### config.mk
export PLATFORM = asap7
export DESIGN_NAME = sram_sp_be_arb
export DESIGN_NICKNAME = d
export VERILOG_FILES = /design/src/rtl/sram_sp_be_arb.sv
export SDC_FILE = /design/constraint.sdc
export NUM_CORES = 1
export LEC_CHECK = 0
export BUFFER_PORTS_ARGS = -buffer_cell BUFx2_ASAP7_75t_R
export CAP_MARGIN = 10
export CORE_MARGIN = 1
export CORE_UTILIZATION = 47
export CORNER = WC
export CTS_BUF_LIST = BUFx16f_ASAP7_75t_R
export CTS_CLUSTER_SIZE = 28
export DETAILED_ROUTE_END_ITERATION = 8
export PLACE_DENSITY = 0.89
export SETUP_SLACK_MARGIN = 5.0
export SLEW_MARGIN = 20
export SYNTH_ARGS = -nofsm -noshare
export SYNTH_HDL_FRONTEND = slang
export SYNTH_SLANG_ARGS = --single-unit
### constraint.sdc
# times in ps, capacitances in fF
create_clock -name clk -period 534 [get_ports clk]
set_clock_uncertainty 5 [all_clocks]
set_input_delay 0 -clock clk [delete_from_list [all_inputs] [get_ports clk]]
set_output_delay 0 -clock clk [all_outputs]
set_load 2 [all_outputs]
### src/rtl/sram_sp_be_arb.sv
// sram_sp_be_arb: shares one bit-enable single-port SRAM (with written-flags) among NUM_REQ requesters.
// Latency: accept -> SRAM command 1 cycle; read accept -> rsp_val_o after 1+RD_LAT cycles, in order.
// Backpressure: req_rdy_o low during start_i, and for a read candidate while the tag FIFO is full.
// Optional: define SRAM_ARB_FIX_PRIO_EN for fixed priority (requester 0 highest) instead of round-robin.

// gen_fifo: small generic synchronous FIFO, head visible combinationally.
// Latency: push visible at head the cycle after the push edge.
// Backpressure: push ignored when full unless a pop happens in the same cycle; pop ignored when empty.
module gen_fifo #(
    parameter int WD    = 8,
    parameter int DEPTH = 4
) (
    input  logic          clk,
    input  logic          rstn,
    input  logic          push_vld,
    input  logic [WD-1:0] push_dat,
    input  logic          pop_rdy,
    output logic [WD-1:0] head_dat,
    output logic          full,
    output logic          empty
);
    localparam int AW = (DEPTH > 1) ? $clog2(DEPTH) : 1;
    localparam int CW = $clog2(DEPTH + 1);
    localparam logic [AW-1:0] LAST_PTR = AW'(DEPTH - 1);
    localparam logic [CW-1:0] FULL_CNT = CW'(DEPTH);

    logic [WD-1:0] mem [DEPTH];
    logic [AW-1:0] wr_ptr;
    logic [AW-1:0] rd_ptr;
    logic [CW-1:0] cnt;
    logic          do_push;
    logic          do_pop;

    assign empty    = (cnt == '0);
    assign full     = (cnt == FULL_CNT);
    assign do_pop   = pop_rdy && !empty;
    // When full, a simultaneous pop frees the head slot, which is exactly the slot the tail points at.
    assign do_push  = push_vld && (!full || do_pop);
    assign head_dat = mem[rd_ptr];

    // Storage: write the tail entry on push
    always_ff @(posedge clk or negedge rstn) begin
        if (!rstn) begin
            for (int i = 0; i < DEPTH; i++) begin
                mem[i] <= '0;
            end
        end else if (do_push) begin
            mem[wr_ptr] <= push_dat;
        end
    end

    // Pointers and occupancy count, wrapping at DEPTH (not necessarily a power of two)
    always_ff @(posedge clk or negedge rstn) begin
        if (!rstn) begin
            wr_ptr <= '0;
            rd_ptr <= '0;
            cnt    <= '0;
        end else begin
            if (do_push) begin
                wr_ptr <= (wr_ptr == LAST_PTR) ? '0 : wr_ptr + 1'b1;
            end
            if (do_pop) begin
                rd_ptr <= (rd_ptr == LAST_PTR) ? '0 : rd_ptr + 1'b1;
            end
            case ({do_push, do_pop})
                2'b10:   cnt <= cnt + 1'b1;
                2'b01:   cnt <= cnt - 1'b1;
                default: cnt <= cnt;
            endcase
        end
    end
endmodule

// sram_sp_be_arb: arbiter + command register + in-order read-response router for one SRAM.
// Latency: 1-cycle registered command; response 1+RD_LAT cycles after a read accept.
// Backpressure: per-requester req_rdy_o; start_i blocks all, full tag FIFO blocks reads only.
module sram_sp_be_arb #(
    parameter int NUM_REQ  = 2,
    parameter int SIZE     = 16,
    parameter int SIZE_WD  = $clog2(SIZE),
    parameter int SIZE_COL = 8,
    parameter int DATA_WD  = 32,
    parameter int MSK_WD   = DATA_WD / SIZE_COL,
    parameter int RD_LAT   = 1
) (
    input  logic                       clk,
    input  logic                       rstn,
    input  logic                       start_i,
    input  logic [NUM_REQ-1:0]         req_val_i,
    output logic [NUM_REQ-1:0]         req_rdy_o,
    input  logic [NUM_REQ-1:0]         req_rd_i,
    input  logic [NUM_REQ*SIZE_WD-1:0] req_adr_i,
    input  logic [NUM_REQ*MSK_WD-1:0]  req_msk_i,
    input  logic [NUM_REQ*DATA_WD-1:0] req_dat_i,
    output logic [NUM_REQ-1:0]         rsp_val_o,
    output logic [DATA_WD-1:0]         rsp_dat_o,
    output logic                       sram_start_o,
    output logic [SIZE_WD-1:0]         sram_adr_o,
    output logic [MSK_WD-1:0]          sram_wr_val_o,
    output logic [DATA_WD-1:0]         sram_wr_dat_o,
    output logic                       sram_rd_val_o,
    input  logic                       sram_rd_val_i,
    input  logic [DATA_WD-1:0]         sram_rd_dat_i
);
    localparam int PTR_WD     = $clog2(NUM_REQ);
    localparam int IDX_WD     = PTR_WD + 1;
    localparam int FIFO_DEPTH = RD_LAT + 2;
    localparam logic [IDX_WD-1:0] NUM_REQ_IDX  = IDX_WD'(NUM_REQ);
    localparam logic [PTR_WD-1:0] LAST_REQ_PTR = PTR_WD'(NUM_REQ - 1);

    typedef struct packed {
        logic               rd;
        logic [SIZE_WD-1:0] adr;
        logic [MSK_WD-1:0]  msk;
        logic [DATA_WD-1:0] dat;
    } req_t;

    typedef struct packed {
        logic               start;
        logic               rd_val;
        logic [MSK_WD-1:0]  wr_val;
        logic [SIZE_WD-1:0] adr;
        logic [DATA_WD-1:0] wr_dat;
    } cmd_t;

    req_t               req [NUM_REQ];
    req_t               cand;
    logic [PTR_WD-1:0]  ptr_q;
    logic [PTR_WD-1:0]  ptr_d;
    logic [IDX_WD-1:0]  idx_sum;
    logic [PTR_WD-1:0]  cand_idx;
    logic               cand_found;
    logic [NUM_REQ-1:0] grant;
    logic               accept;
    cmd_t               cmd_q;
    cmd_t               cmd_d;
    logic               tag_full;
    logic               tag_empty;
    logic [NUM_REQ-1:0] tag_head;

    // Unpack the flat request buses into per-requester records
    always_comb begin
        for (int k = 0; k < NUM_REQ; k++) begin
            req[k].rd  = req_rd_i[k];
            req[k].adr = req_adr_i[k*SIZE_WD +: SIZE_WD];
            req[k].msk = req_msk_i[k*MSK_WD +: MSK_WD];
            req[k].dat = req_dat_i[k*DATA_WD +: DATA_WD];
        end
    end

    // Candidate search: first valid requester at or above the pointer, wrapping around
    always_comb begin
        cand_found = 1'b0;
        cand_idx   = '0;
        idx_sum    = '0;
        for (int i = 0; i < NUM_REQ; i++) begin
            idx_sum = {1'b0, ptr_q} + IDX_WD'(i);
            if (idx_sum >= NUM_REQ_IDX) begin
                idx_sum = idx_sum - NUM_REQ_IDX;
            end
            if (!cand_found && req_val_i[idx_sum[PTR_WD-1:0]]) begin
                cand_found = 1'b1;
                cand_idx   = idx_sum[PTR_WD-1:0];
            end
        end
    end

    assign cand = req[cand_idx];

    // Grant the candidate unless a frame start is pending or a read would overflow the tag FIFO.
    // A blocked read candidate is not skipped: the pointer-order stays fair.
    always_comb begin
        grant = '0;
        if (cand_found && !start_i && !(tag_full && cand.rd)) begin
            grant[cand_idx] = 1'b1;
        end
    end

    assign req_rdy_o = grant;
    assign accept    = |grant;

    // Next arbitration pointer
    always_comb begin
        ptr_d = ptr_q;
`ifdef SRAM_ARB_FIX_PRIO_EN
        // Fixed priority: always search from requester 0.
        ptr_d = '0;
`else
        if (accept) begin
            ptr_d = (cand_idx == LAST_REQ_PTR) ? '0 : cand_idx + 1'b1;
        end
`endif
    end

    // Pointer register
    always_ff @(posedge clk or negedge rstn) begin
        if (!rstn) begin
            ptr_q <= '0;
        end else begin
            ptr_q <= ptr_d;
        end
    end

    // Next SRAM command: strobes default low, address/write data hold when idle.
    // The start pulse goes out alone since accept is impossible while start_i is high.
    always_comb begin
        cmd_d        = cmd_q;
        cmd_d.start  = start_i;
        cmd_d.rd_val = 1'b0;
        cmd_d.wr_val = '0;
        if (accept) begin
            cmd_d.adr = cand.adr;
            if (cand.rd) begin
                cmd_d.rd_val = 1'b1;
            end else begin
                cmd_d.wr_val = cand.msk;
                cmd_d.wr_dat = cand.dat;
            end
        end
    end

    // Command register driving the SRAM
    always_ff @(posedge clk or negedge rstn) begin
        if (!rstn) begin
            cmd_q <= '0;
        end else begin
            cmd_q <= cmd_d;
        end
    end

    assign sram_start_o  = cmd_q.start;
    assign sram_adr_o    = cmd_q.adr;
    assign sram_wr_val_o = cmd_q.wr_val;
    assign sram_wr_dat_o = cmd_q.wr_dat;
    assign sram_rd_val_o = cmd_q.rd_val;

    // Tag FIFO remembers which requester issued each outstanding read, in issue order
    gen_fifo #(
        .WD    (NUM_REQ),
        .DEPTH (FIFO_DEPTH)
    ) u_tag_fifo (
        .clk      (clk),
        .rstn     (rstn),
        .push_vld (accept && cand.rd),
        .push_dat (grant),
        .pop_rdy  (sram_rd_val_i),
        .head_dat (tag_head),
        .full     (tag_full),
        .empty    (tag_empty)
    );

    // Stray read data with nothing outstanding is not routed anywhere
    assign rsp_val_o = tag_empty ? '0 : (tag_head & {NUM_REQ{sram_rd_val_i}});
    assign rsp_dat_o = sram_rd_dat_i;
endmodule
Word-level counts from Yosys, hierarchy flattened. Index checks and enable logic that the tools add are counted.

Bits in latches: 0. Input bits: 120. Output and inout bits: 78. Memory bits (writable): 0. Memories: 0. Logic and storage cells: 90. Bits in registers: 55. ROM bits: 0.

Reduce and logical (&&, ||, !) cells: 19. Div/mod/pow operators: 0. Multiplexer cells: 31. Multiply operators: 0. Bitwise operators: 5. Equality and inequality tests: 5. Shifts and indexed selects: 0. Add/subtract/negate cells: 8. Magnitude comparators: 10.

Operators with widths (number): two-way mux 41 bit (4); two-way mux 32 bit (1); two-way mux 2 bit (7); two-way mux 1 bit (13); logical AND 1 bit (9); equality test 2 bit, second input constant (4); adder 2 x 1 -> 2 bit, second input constant (3); bitwise mux 6 bit (1); greater-or-equal comparator 3 bit, second input constant (2); < comparator 1 x 2 -> 1 bit, second input constant (3); inverter 2 -> 3 bit (2); zero test 1 bit (5); binary-select mux 2 bit (select 2 bit) (1); demux 2 bit (select 2 bit) (1); greater-or-equal comparator 2 bit, second input constant (2); two-way mux 4 bit (1); one-hot mux 2 bit (2 select lines) (1); < comparator 3 x 1 -> 1 bit, second input constant (1); adder 1 x 1 -> 2 bit, second input constant (1); AND 2 bit (1); equality test 2 x 1 -> 1 bit, second input constant (1); greater-or-equal comparator 1 x 2 -> 1 bit, second input constant (1); zero test 2 bit (1); inverter 1 -> 2 bit (1); other kinds (10) (11).

Longest topological paths before layout. Gate-level depths: netlist (run 1).

Depth in word-level cells: 21. Gate-level depth with buffers: 8. Gate-level depth less buffers: 5.

Modules after synthesis. A second synthesis (run 1) with hierarchy kept.

Cells, all modules: 396. Area total of the unflattened synthesis: 51.015 µm².

Modules (own cells, without submodules): sram_sp_be_arb (area an instance 41.786 µm², seq. area each 16.300 µm², cells each 329, instances 1); gen_fifo (area an instance 9.229 µm², seq. area each 4.549 µm², cells each 67, instances 1).

Worst setup path after synthesis (run 1). Ideal clock, no wire load.

Path kind: flip-flop to flip-flop. From: register ptr_q. To: register cmd_q, in the netlist sram_wr_dat_o[10]. Stages on the path, launching flop included: 8. Period minus slack after synthesis: 385.2 ps. Data required time: 494.9 ps. Path buffers: 2. Arrival time: 346.1 ps. Library setup time: 34.1 ps. Slack: 148.8 ps. Cell sequence: DFFASRHQNx1 > NAND2x1 > AND3x1 > OAI21x1 > BUFx6f > BUFx4f > NAND2x1 > OA21x2.

Longest elaborated chain between the ends: 18. Elaborated cells on any way between the ends: 34. Those cells by class: 3 x add/sub; 4 x order compare; 16 x mux; 2 x bitwise; 9 x reduce/logical.

Ends and longest elaborated chain: start, declared (RTL line 128) `logic [PTR_WD-1:0] ptr_q;`; start signal, assigned (RTL line 200) `ptr_q <= ptr_d;`; greater-or-equal comparator 1 x 2 -> 1 bit / subtractor 1 bit (equally long branches) (RTL line 158, 159); two-way mux 1 bit (RTL line 158) `if (idx_sum >= NUM_REQ_IDX) begin`; two-way mux 1 bit (not written as such) (2 in series) (RTL line 161) `if (!cand_found && req_val_i[idx_sum[PTR_WD-1:0]]) begin`; two-way mux 1 bit (RTL line 161); zero test 1 bit (RTL line 161); logical AND 1 bit (RTL line 161); two-way mux 1 bit (RTL line 161); inverter 1 -> 2 bit (not written as such) (RTL line 168) `assign cand = req[cand_idx];`; two-way mux 41 bit (not written as such) (3 in series) (RTL line 168); logical AND 1 bit (RTL line 174) `if (cand_found && !start_i && !(tag_full && cand.rd)) begin`; zero test 1 bit (RTL line 174); logical AND 1 bit (RTL line 174); two-way mux 2 bit (RTL line 174); OR reduction 2 bit (RTL line 180) `assign accept = |grant;`; AND reduction 2 bit (no source line); end signal, assigned (RTL line 227) `cmd_q <= cmd_d;`; end, declared (RTL line 135) `cmd_t cmd_q;`.

Several ways; a longest one is shown, not always the timed one. The select of a mux whose other input is x is not followed. A chain may end at the register's enable or synchronous reset.

Final worst setup path (run 1).
From: register ptr_q. To: output port req_rdy_o[1].

Longest elaborated chain between the ends: 16. Elaborated cells on any way between the ends: 31. Those cells by class: 3 x add/sub; 4 x order compare; 16 x mux; 1 x bitwise; 7 x reduce/logical.

Ends and longest elaborated chain: greater-or-equal comparator 1 x 2 -> 1 bit / subtractor 1 bit (equally long branches) (RTL line 158, 159); two-way mux 1 bit (RTL line 158); two-way mux 1 bit (not written as such) (2 in series) (RTL line 161); two-way mux 1 bit (RTL line 161); zero test 1 bit (RTL line 161); logical AND 1 bit (RTL line 161); two-way mux 1 bit (RTL line 161); inverter 1 -> 2 bit (not written as such) (RTL line 168); two-way mux 41 bit (not written as such) (3 in series) (RTL line 168); logical AND 1 bit (RTL line 174); zero test 1 bit (RTL line 174); logical AND 1 bit (RTL line 174); two-way mux 2 bit (*) (RTL line 174); end, declared (RTL line 90) `output logic [NUM_REQ-1:0] req_rdy_o,`.

Every way passes the cells marked *; elsewhere a longest branch is shown, timed or not. The select of a mux whose other input is x is not followed.

==> impl_metrics.yaml, run 1 <==
detailed_routing:
  ant_nets: 0
  wl_mm: 1.169
  wl_m2_um: 366
  wl_m4_um: 125
  via_per_inst: 6.083
  wl_per_cell_um: 1.796
  vias: 3960
  first_iter_violations: 100
  drtPass1Iterations: 3
  drc: 0
  dr_wl_m3_um: 545
  top_layer_used: "M5"
floorplan:
  core_region_area_um2: 100.3
  num_rows: 37
  die-area_um2: 146.2
  initial_core_util_pct: 47.69
  io_pins: 198
  die_y_um: 12.09
  die_w_um: 12.09
critical_path:
  worstPathMaxFanout: 43
  critical_path_class: "flip-flop to primary output"
  critPathArrivalTime_ps: 482
  cp-start-kind: "flip-flop"
  endpoint_kind: "primary output"
  cp.required_ps: 529
clock_network:
  clock_path_buffers: 2
  numClockSinks: 55
  cts-root-buf: "BUFx16f"
  cts_buffers: 5
  clkTransAtPathRegs_ps: 19
  cts_tree: "done"
  cts_htree_levels: 2
  clock_latency_ps: 57
  cts_resized: 0
placement:
  port_buffers: 133
  post-place-ws_ps: 82.46
  place_area_um2: 57.85
  place_hpwl_um: 813.9
  gp_congestion: 0.5357
logic_synthesis:
  synthCells: 371
  synthAdderAreaFrac_pct: 0
  synth-compound-area-share_pct: 22.03
  syn-cell-area_um2: 47.85
  synth-simple-area-share_pct: 18.37
  ys_seq_area_share_pct: 43.57
  ys_warn_count: 1
  synth_area_leader_cell: "DFFASRHQNx1"
  yosysTopAreaCellShare_pct: 43.57
  ys_top_cells_by_area: "DFFASRHQNx1 44%, OA21x2 8.1%, AND3x1 7.9%, BUFx2 7.3%, NAND2x1 6.8%"
  synth_comb_area_leader: "compound AO/OA/AOI/OAI gates"
  synth.distinct_cells: 24
  syn_avg_cell_area_um2: 0.1290
  synth-xor-area-share_pct: 0.6703
  ys_seq_elements: 55
sta:
  setup-tns-final_ps: 0
  setup_viol: 0
  fmax_ghz: 2.053
  period_needed_ps: 487.0
  setup_slack_ps: 47.00
  fin_crit_sh_pct: 91.20
  finalMaxSlewViolations: 0
  rsz0062_at_grt: "no"
  hold_viol: 0
  slew_headroom_pct: 45.98
  worst_pin_slew_ps: 172.9
  hold_ws_ps: 0.4510
finish:
  final_area_um2: 64.52
  fin_nets: 696
  drive_gt1_share_pct: 45.23
  final_core_utilization_pct: 64.30
  syn_to_final_growth_pct: 34.83
  diodes: 0
  nFillCells: 524
power:
  power_density_nw_per_um2: 6078
  vdd_drop_max_uv: 2319
  power.leakage_nw: 617.2
flow_run:
  drv_cap: 0
global_routing:
  grt_pass1_vias: 4084
  grt_usage_pct: 9.541
  grt_max_degree: 56
  grt_pass1_wl_mm: 1.834
  grt_overflow: 0
worst_hold_path:
  hp-class: "input port to flip-flop"
status:
  status: "completed"
-- where the power goes --
part | switching, mW | internal, mW | leakage, nW
registers | 0.0239 | 0.127 | 139
clock network | 0.0350 | 0.0519 | 37.8
logic | 0.0724 | 0.0809 | 441
total | 0.131 | 0.260 | 617
-- kinds of logic after synthesis --
logic type	after synthesis
and+or+nand+nor	97
xor gates and xnor gates	2
AOI/OAI and AO/OA	101
buffers and inverters	115
DFF	55
other	1
-- repair_timing --
action | 4_1_cts | 5_1_grt
setup endpoints to repair | 0 | 0
hold endpoints to repair | 98 | 17
hold buffers | 57 | 3
setup buffers | 0 | 0
-- routing by layer --
| layer | track usage [%] | up-vias |
|---|---|---|
| M1 | - | 1512 |
| M2 | 18.16 | 1993 |
| M3 | 19.41 | 327 |
| M4 | 3.107 | 128 |
| M5 | 6.428 | 0 |
| M6 | 0 | 0 |
| M7 | 0 | - |
-- sequential cells by signal, summed over array words and instances (netlist names) --
name,cells
ptr_q,1
sram_adr_o,4
sram_rd_val_o,1
sram_start_o,1
sram_wr_dat_o,32
sram_wr_val_o,4
u_tag_fifo.cnt,2
u_tag_fifo.mem,6
u_tag_fifo.rd_ptr,2
u_tag_fifo.wr_ptr,2
-- final cells by class --
cell class	instances	area, um2	share of cell area (%)
clock inverter	3	0.1895	0.2938
tap	74	2.158	3.345
clock buffer	5	1.604	2.486
sequential	55	20.85	32.32
timing repair buffer	200	15.08	23.37
tie	55	2.406	3.729
multi-input combinational	200	19.65	30.46
inverter	59	2.581	4.000
-- stage by stage --
step / std cells / power (mW)
2_1_floorplan: 425 / 0.2632
3_3_place_gp: 581 / 0.2935
3_5_place_dp: 581 / 0.2967
4_1_cts: 646 / 0.3922
5_1_grt: 651 / 0.4059
6_report: 651 / 0.3921
-- synth_stat cells, drive strengths merged --
master / instances
NAND3: 2
NAND2: 37
AND2: 6
OA21: 38
NOR2: 6
INV: 59
XNOR2: 2
DFFASRHQN: 55
AO21: 36
OR2: 1
AND3: 43
OAI21: 5
TIEHI: 1
AOI221: 4
AND4: 2
BUF: 56
OA211: 4
AOI21: 14
-- final timing paths --
path	from	end	slack (ps)	cells past startpoint
max	ptr_q	req_rdy_o[1]	47	6
min	req_dat_i[8]	sram_wr_dat_o[8]	0.5	3
max reg2reg	ptr_q	sram_wr_val_o[0]	67	6
min reg2reg	sram_adr_o[0]	sram_adr_o[0]	78	1
max in group asynchronous	rstn	sram_wr_dat_o[0]	379	6
min in group asynchronous	rstn	sram_wr_dat_o[14]	12	4
-- layout by cell type (no fill, tap or decap), drive strengths merged --
cell type,Yosys,layout
AO21,36,36
NOR2,6,6
DFFASRHQN,55,55
AND3,43,43
OA21,38,38
NAND2,37,37
BUF,56,205
AOI21,14,14
OR2,1,1
XNOR2,2,2
INV,59,62
AND4,2,2
OA211,4,4
OAI21,5,5
NAND3,2,2
AOI221,4,4
TIEHI,1,55
AND2,6,6
-- worst max-delay path, stage by stage (launching register included) --
cell and delay (ps):
DFFASRHQNx1 105, NAND2x1 78, AND3x1 56, OAI21x1 22, BUFx5 75, AOI21x1 42, BUFx2 45
Power figures use the tool's default switching activity.
==> run 2, diff against run 1 <==
Settings changed: PLACE_DENSITY 0.89 to 0.82.
==> impl_metrics.yaml, run 2 (same netlist as run 1, synthesis figures left out) <==
placement:
  place_area_um2: 58.01
  place_hpwl_um: 804.5
  gp_congestion: 0.5466
  post-place-ws_ps: 111.6
  port_buffers: 133
  place_inst: 584
detailed_routing:
  drtPass1Iterations: 3
  first_iter_violations: 128
  vias: 3966
  wl_mm: 1.136
  via_per_inst: 6.064
  wl_per_cell_um: 1.737
  ant_nets: 0
  wl_m2_um: 363
  drc: 0
  dr_wl_m3_um: 524
  wl_m4_um: 150
  top_layer_used: "M5"
clock_network:
  cts_setup_buffers: 0
  numClockSinks: 55
  clock_path_buffers: 2
  clkTransAtPathRegs_ps: 18
  cts-root-buf: "BUFx16f"
  cts_htree_levels: 2
  cts_tree: "done"
  clock_latency_ps: 58
  cts_buffers: 5
floorplan:
  die-area_um2: 146.2
  die_y_um: 12.09
  io_pins: 198
  num_rows: 37
  initial_core_util_pct: 47.69
  die_w_um: 12.09
  core_region_area_um2: 100.3
power:
  power.leakage_nw: 618.7
  power_density_nw_per_um2: 6039
  vdd_drop_max_uv: 2665
  internal_power_uw: 260.0
  switching_share_pct: 33.25
  pwr-share-clk_pct: 21.7
  p_switching_uw: 129.9
  p_total_uw: 390.5
  combPwrFrac_pct: 39.4
  p_seq_share_pct: 38.9
finish:
  mostFrequentLayoutCell: "BUFx2"
  final_area_um2: 64.66
  layout_common_cells: "199 x BUFx2, 61 x INVx1, 55 x DFFASRHQNx1, 55 x TIEHIx1, 43 x AND3x1"
  largest_register_ff_count: 32
  syn_to_final_growth_pct: 35.13
  fin_cells: 654
  drive_gt1_share_pct: 45.17
  diodes: 0
  fin_nets: 699
  final_core_utilization_pct: 64.44
critical_path:
  critPathArrivalTime_ps: 458
  worstPathMaxFanout: 6
  endpoint_kind: "primary output"
  critical_path_class: "flip-flop to primary output"
  cp-start-kind: "flip-flop"
  cp.required_ps: 529
global_routing:
  grt_max_degree: 60
  grt_usage_pct: 9.414
  grt_overflow: 0
  grt_pass1_vias: 3938
  grt_pass1_wl_mm: 1.816
status:
  status: "completed"
sta:
  setup-tns-final_ps: 0
  rsz0062_at_grt: "no"
  slew_headroom_pct: 50.60
  worst_pin_slew_ps: 158.1
  hold_viol: 0
  fmax_ghz: 2.160
  hold_ws_ps: 1.776
  finalMaxSlewViolations: 0
  setup_slack_ps: 71.13
  setup_viol: 0
  period_needed_ps: 462.9
  fin_crit_sh_pct: 86.68
flow_run:
  drv_cap: 0
worst_hold_path:
  hp-class: "input port to flip-flop"
run 2: cell count changes in the layout (fill, tap and decap cells not counted):
cell	previous run	this run
INVx1	59	61
INVx3	1	0
BUFx5	1	0
BUFx12	1	0
BUFx3	2	1
BUFx12f	1	2
INVx2	2	1
BUFx2	194	199
run 2: power by group through the flow:
stage / logic, mW / clock network (mW) / registers [mW]
5_1_grt: 0.163 / 0.0889 / 0.154
3_5_place_dp: 0.144 / 0 / 0.153
3_3_place_gp: 0.142 / 0 / 0.153
4_1_cts: 0.153 / 0.0857 / 0.152
6_report: 0.154 / 0.0846 / 0.152
2_1_floorplan: 0.117 / 0 / 0.146
run 2: area by class of cell:
type / instances / area (um2)
multi-input combinational: 200 / 19.65
tap: 74 / 2.158
clock inverter: 3 / 0.1458
fill: 555 / 35.68
clock buffer: 5 / 1.604
inverter: 59 / 2.581
tie: 55 / 2.406
sequential: 55 / 20.85
timing repair buffer: 203 / 15.27
run 2: repair_timing:
| item | CTS | global route |
|---|---|---|
| gates resized for setup | 0 | 0 |
| hold buffers | 57 | 3 |
| endpoints found under the hold margin | 98 | 13 |
run 2: final timing paths:
path | slack [ps] | cells after the start | from | to
worst max-delay path | 71 | 7 | ptr_q | req_rdy_o[0]
worst min-delay path | 2 | 3 | req_dat_i[28] | sram_wr_dat_o[28]
worst max register to register | 95 | 6 | ptr_q | sram_wr_dat_o[13]
worst min register to register | 80 | 1 | sram_adr_o[0] | sram_adr_o[0]
max in group asynchronous | 429 | 5 | rstn | sram_wr_val_o[3]
min in group asynchronous | 14 | 4 | rstn | sram_wr_dat_o[12]
run 2: routing by layer:
layer  global-route usage, %  vias up
M1                         -     1518
M2                     19.79     2000
M3                     18.00      329
M4                     4.269      119
M5                     4.612        0
M6                         0        0
M7                         0        -
run 2: worst max-delay path, cell delays in order (launching register included):
cell and delay, ps:
DFFASRHQNx1 106, NAND2x1 58, AND3x1 50, OAI21x1 23, BUFx2 49, AND2x2 55
NOR2x1 21, BUFx2 35
==> run 3, diff against run 2 <==
Settings changed: HOLD_SLACK_MARGIN set to 8.0.
Clock period 534 ps to 500 ps, I/O delays scaled along.
==> impl_metrics.yaml, run 3 (same netlist as run 1, synthesis figures left out) <==
clock_network:
  cts_htree_levels: 2
  cts_buffers: 5
  clock_path_buffers: 2
  cts-root-buf: "BUFx16f"
  cts_tree: "done"
  numClockSinks: 55
  clkTransAtPathRegs_ps: 17
  cts_setup_buffers: 0
  clock_latency_ps: 56
finish:
  diodes: 0
  mostFrequentLayoutCell: "BUFx2"
  layout_common_cells: "236 x BUFx2, 59 x INVx1, 55 x DFFASRHQNx1, 55 x TIEHIx1, 43 x AND3x1"
  drive_gt1_share_pct: 48.70
  largest_register_ff_count: 32
  final_area_um2: 67.33
  fin_nets: 736
  syn_to_final_growth_pct: 40.71
sta:
  fin_crit_sh_pct: 93.53
  hold_viol: 0
  finalMaxSlewViolations: 0
  period_needed_ps: 467.6
  setup_slack_ps: 32.36
  worst_pin_slew_ps: 158.9
  setup-tns-final_ps: 0
  fmax_ghz: 2.138
  slew_headroom_pct: 50.35
  setup_viol: 0
  rsz0062_at_grt: "no"
placement:
  place_hpwl_um: 819.4
  port_buffers: 133
  post-place-ws_ps: 79.87
  place_area_um2: 58.01
  gp_congestion: 0.5495
detailed_routing:
  drc: 0
  wl_mm: 1.204
  drtPass1Iterations: 2
  ant_nets: 0
  first_iter_violations: 88
  vias: 4173
  via_per_inst: 6.048
  wl_per_cell_um: 1.745
critical_path:
  critPathArrivalTime_ps: 463
  endpoint_kind: "primary output"
  crit_start: "ptr_q"
  endpoint: "req_rdy_o[0]"
  critical_path_class: "flip-flop to primary output"
  ff2ff_setup_slack_ps: 38
  reg2reg_depth: 7
  cp-start-kind: "flip-flop"
  cp.required_ps: 495
  worstPathMaxFanout: 6
  rr_startpoint: "ptr_q"
  r2r-end: "sram_wr_val_o[0]"
power:
  power_density_nw_per_um2: 6257
  power.leakage_nw: 654.5
  vdd_drop_max_uv: 2847
global_routing:
  grt_pass1_wl_mm: 1.913
  grt_pass1_vias: 4235
  grt_max_degree: 57
  grt_usage_pct: 9.815
  grt_overflow: 0
floorplan:
  core_region_area_um2: 100.3
  die_y_um: 12.09
  die-area_um2: 146.2
  num_rows: 37
  initial_core_util_pct: 47.69
  die_w_um: 12.09
  io_pins: 198
status:
  status: "completed"
flow_run:
  drv_cap: 0
worst_hold_path:
  hp-class: "input port to flip-flop"
  hp-start: "req_msk_i[7]"
## run 3: cell count changes in the layout (fill, tap and decap cells not counted)
cell | previous run | this run
INVx1 | 61 | 59
BUFx2 | 199 | 236
INVx2 | 1 | 2
## run 3: layout make-up
type / instances / area, um2
Fill cell: 518 / 33.01
Sequential cell: 55 / 20.85
Multi-Input combinational cell: 200 / 19.65
Timing Repair Buffer: 240 / 17.96
Inverter: 59 / 2.581
Tie cell: 55 / 2.406
Tap cell: 74 / 2.158
Clock buffer: 5 / 1.604
Clock inverter: 2 / 0.1166
## run 3: worst min-delay path by stage
stage                                   to  slack (ps)  depth (start not counted)
after detailed placement     rsp_dat_o[14]          -5                          0
after global placement       rsp_dat_o[14]          -5                          0
final                     sram_wr_val_o[3]          11                          5
after global routing      sram_wr_val_o[3]          14                          5
after CTS                 sram_wr_val_o[3]           8                          5
after floorplan                      ptr_q         -33                          0
## run 3: metrics by stage
step / cells / power [mW] / hold WS [ps] / utilization [%]
after floorplan: 425 / 0.2810 / -33.25 / -
after global placement: 584 / 0.3148 / -4.959 / 57.82
after detailed placement: 584 / 0.3179 / -4.959 / 57.82
after CTS: 684 / 0.4210 / 8.177 / 66.29
after global routing: 690 / 0.4362 / 13.76 / 67.10
final: 690 / 0.4213 / 10.81 / 67.10
## run 3: repair_timing
action / in CTS / in global routing
gates resized for setup: 0 / 0
hold buffers: 93 / 4
endpoints found under the hold margin: 130 / 11
## run 3: per-layer routing
layer | vias to the layer above | part of all wire, % | wire, um | global-route usage [%]
M7 | - | 0 | 0 | 0
M6 | 0 | 0 | 0 | 0
M5 | 0 | 7.7 | 93 | 4.164
M4 | 117 | 13 | 155 | 4.782
M3 | 336 | 48 | 575 | 19.86
M2 | 2129 | 31 | 379 | 19.56
M1 | 1591 | - | - | -
## run 3: power breakdown
part | leakage (nW) | internal [mW] | switching, mW
clock | 36.8 | 0.0548 | 0.0348
sequential | 139 | 0.136 | 0.0259
combinational | 479 | 0.0895 | 0.0795
## run 3: worst max-delay path: stages, from the launching register on
cell,delay (ps)
DFFASRHQNx1,106
NAND2x1,59
AND3x1,51
OAI21x1,25
BUFx2,50
AND2x2,56
NOR2x1,23
BUFx2,35
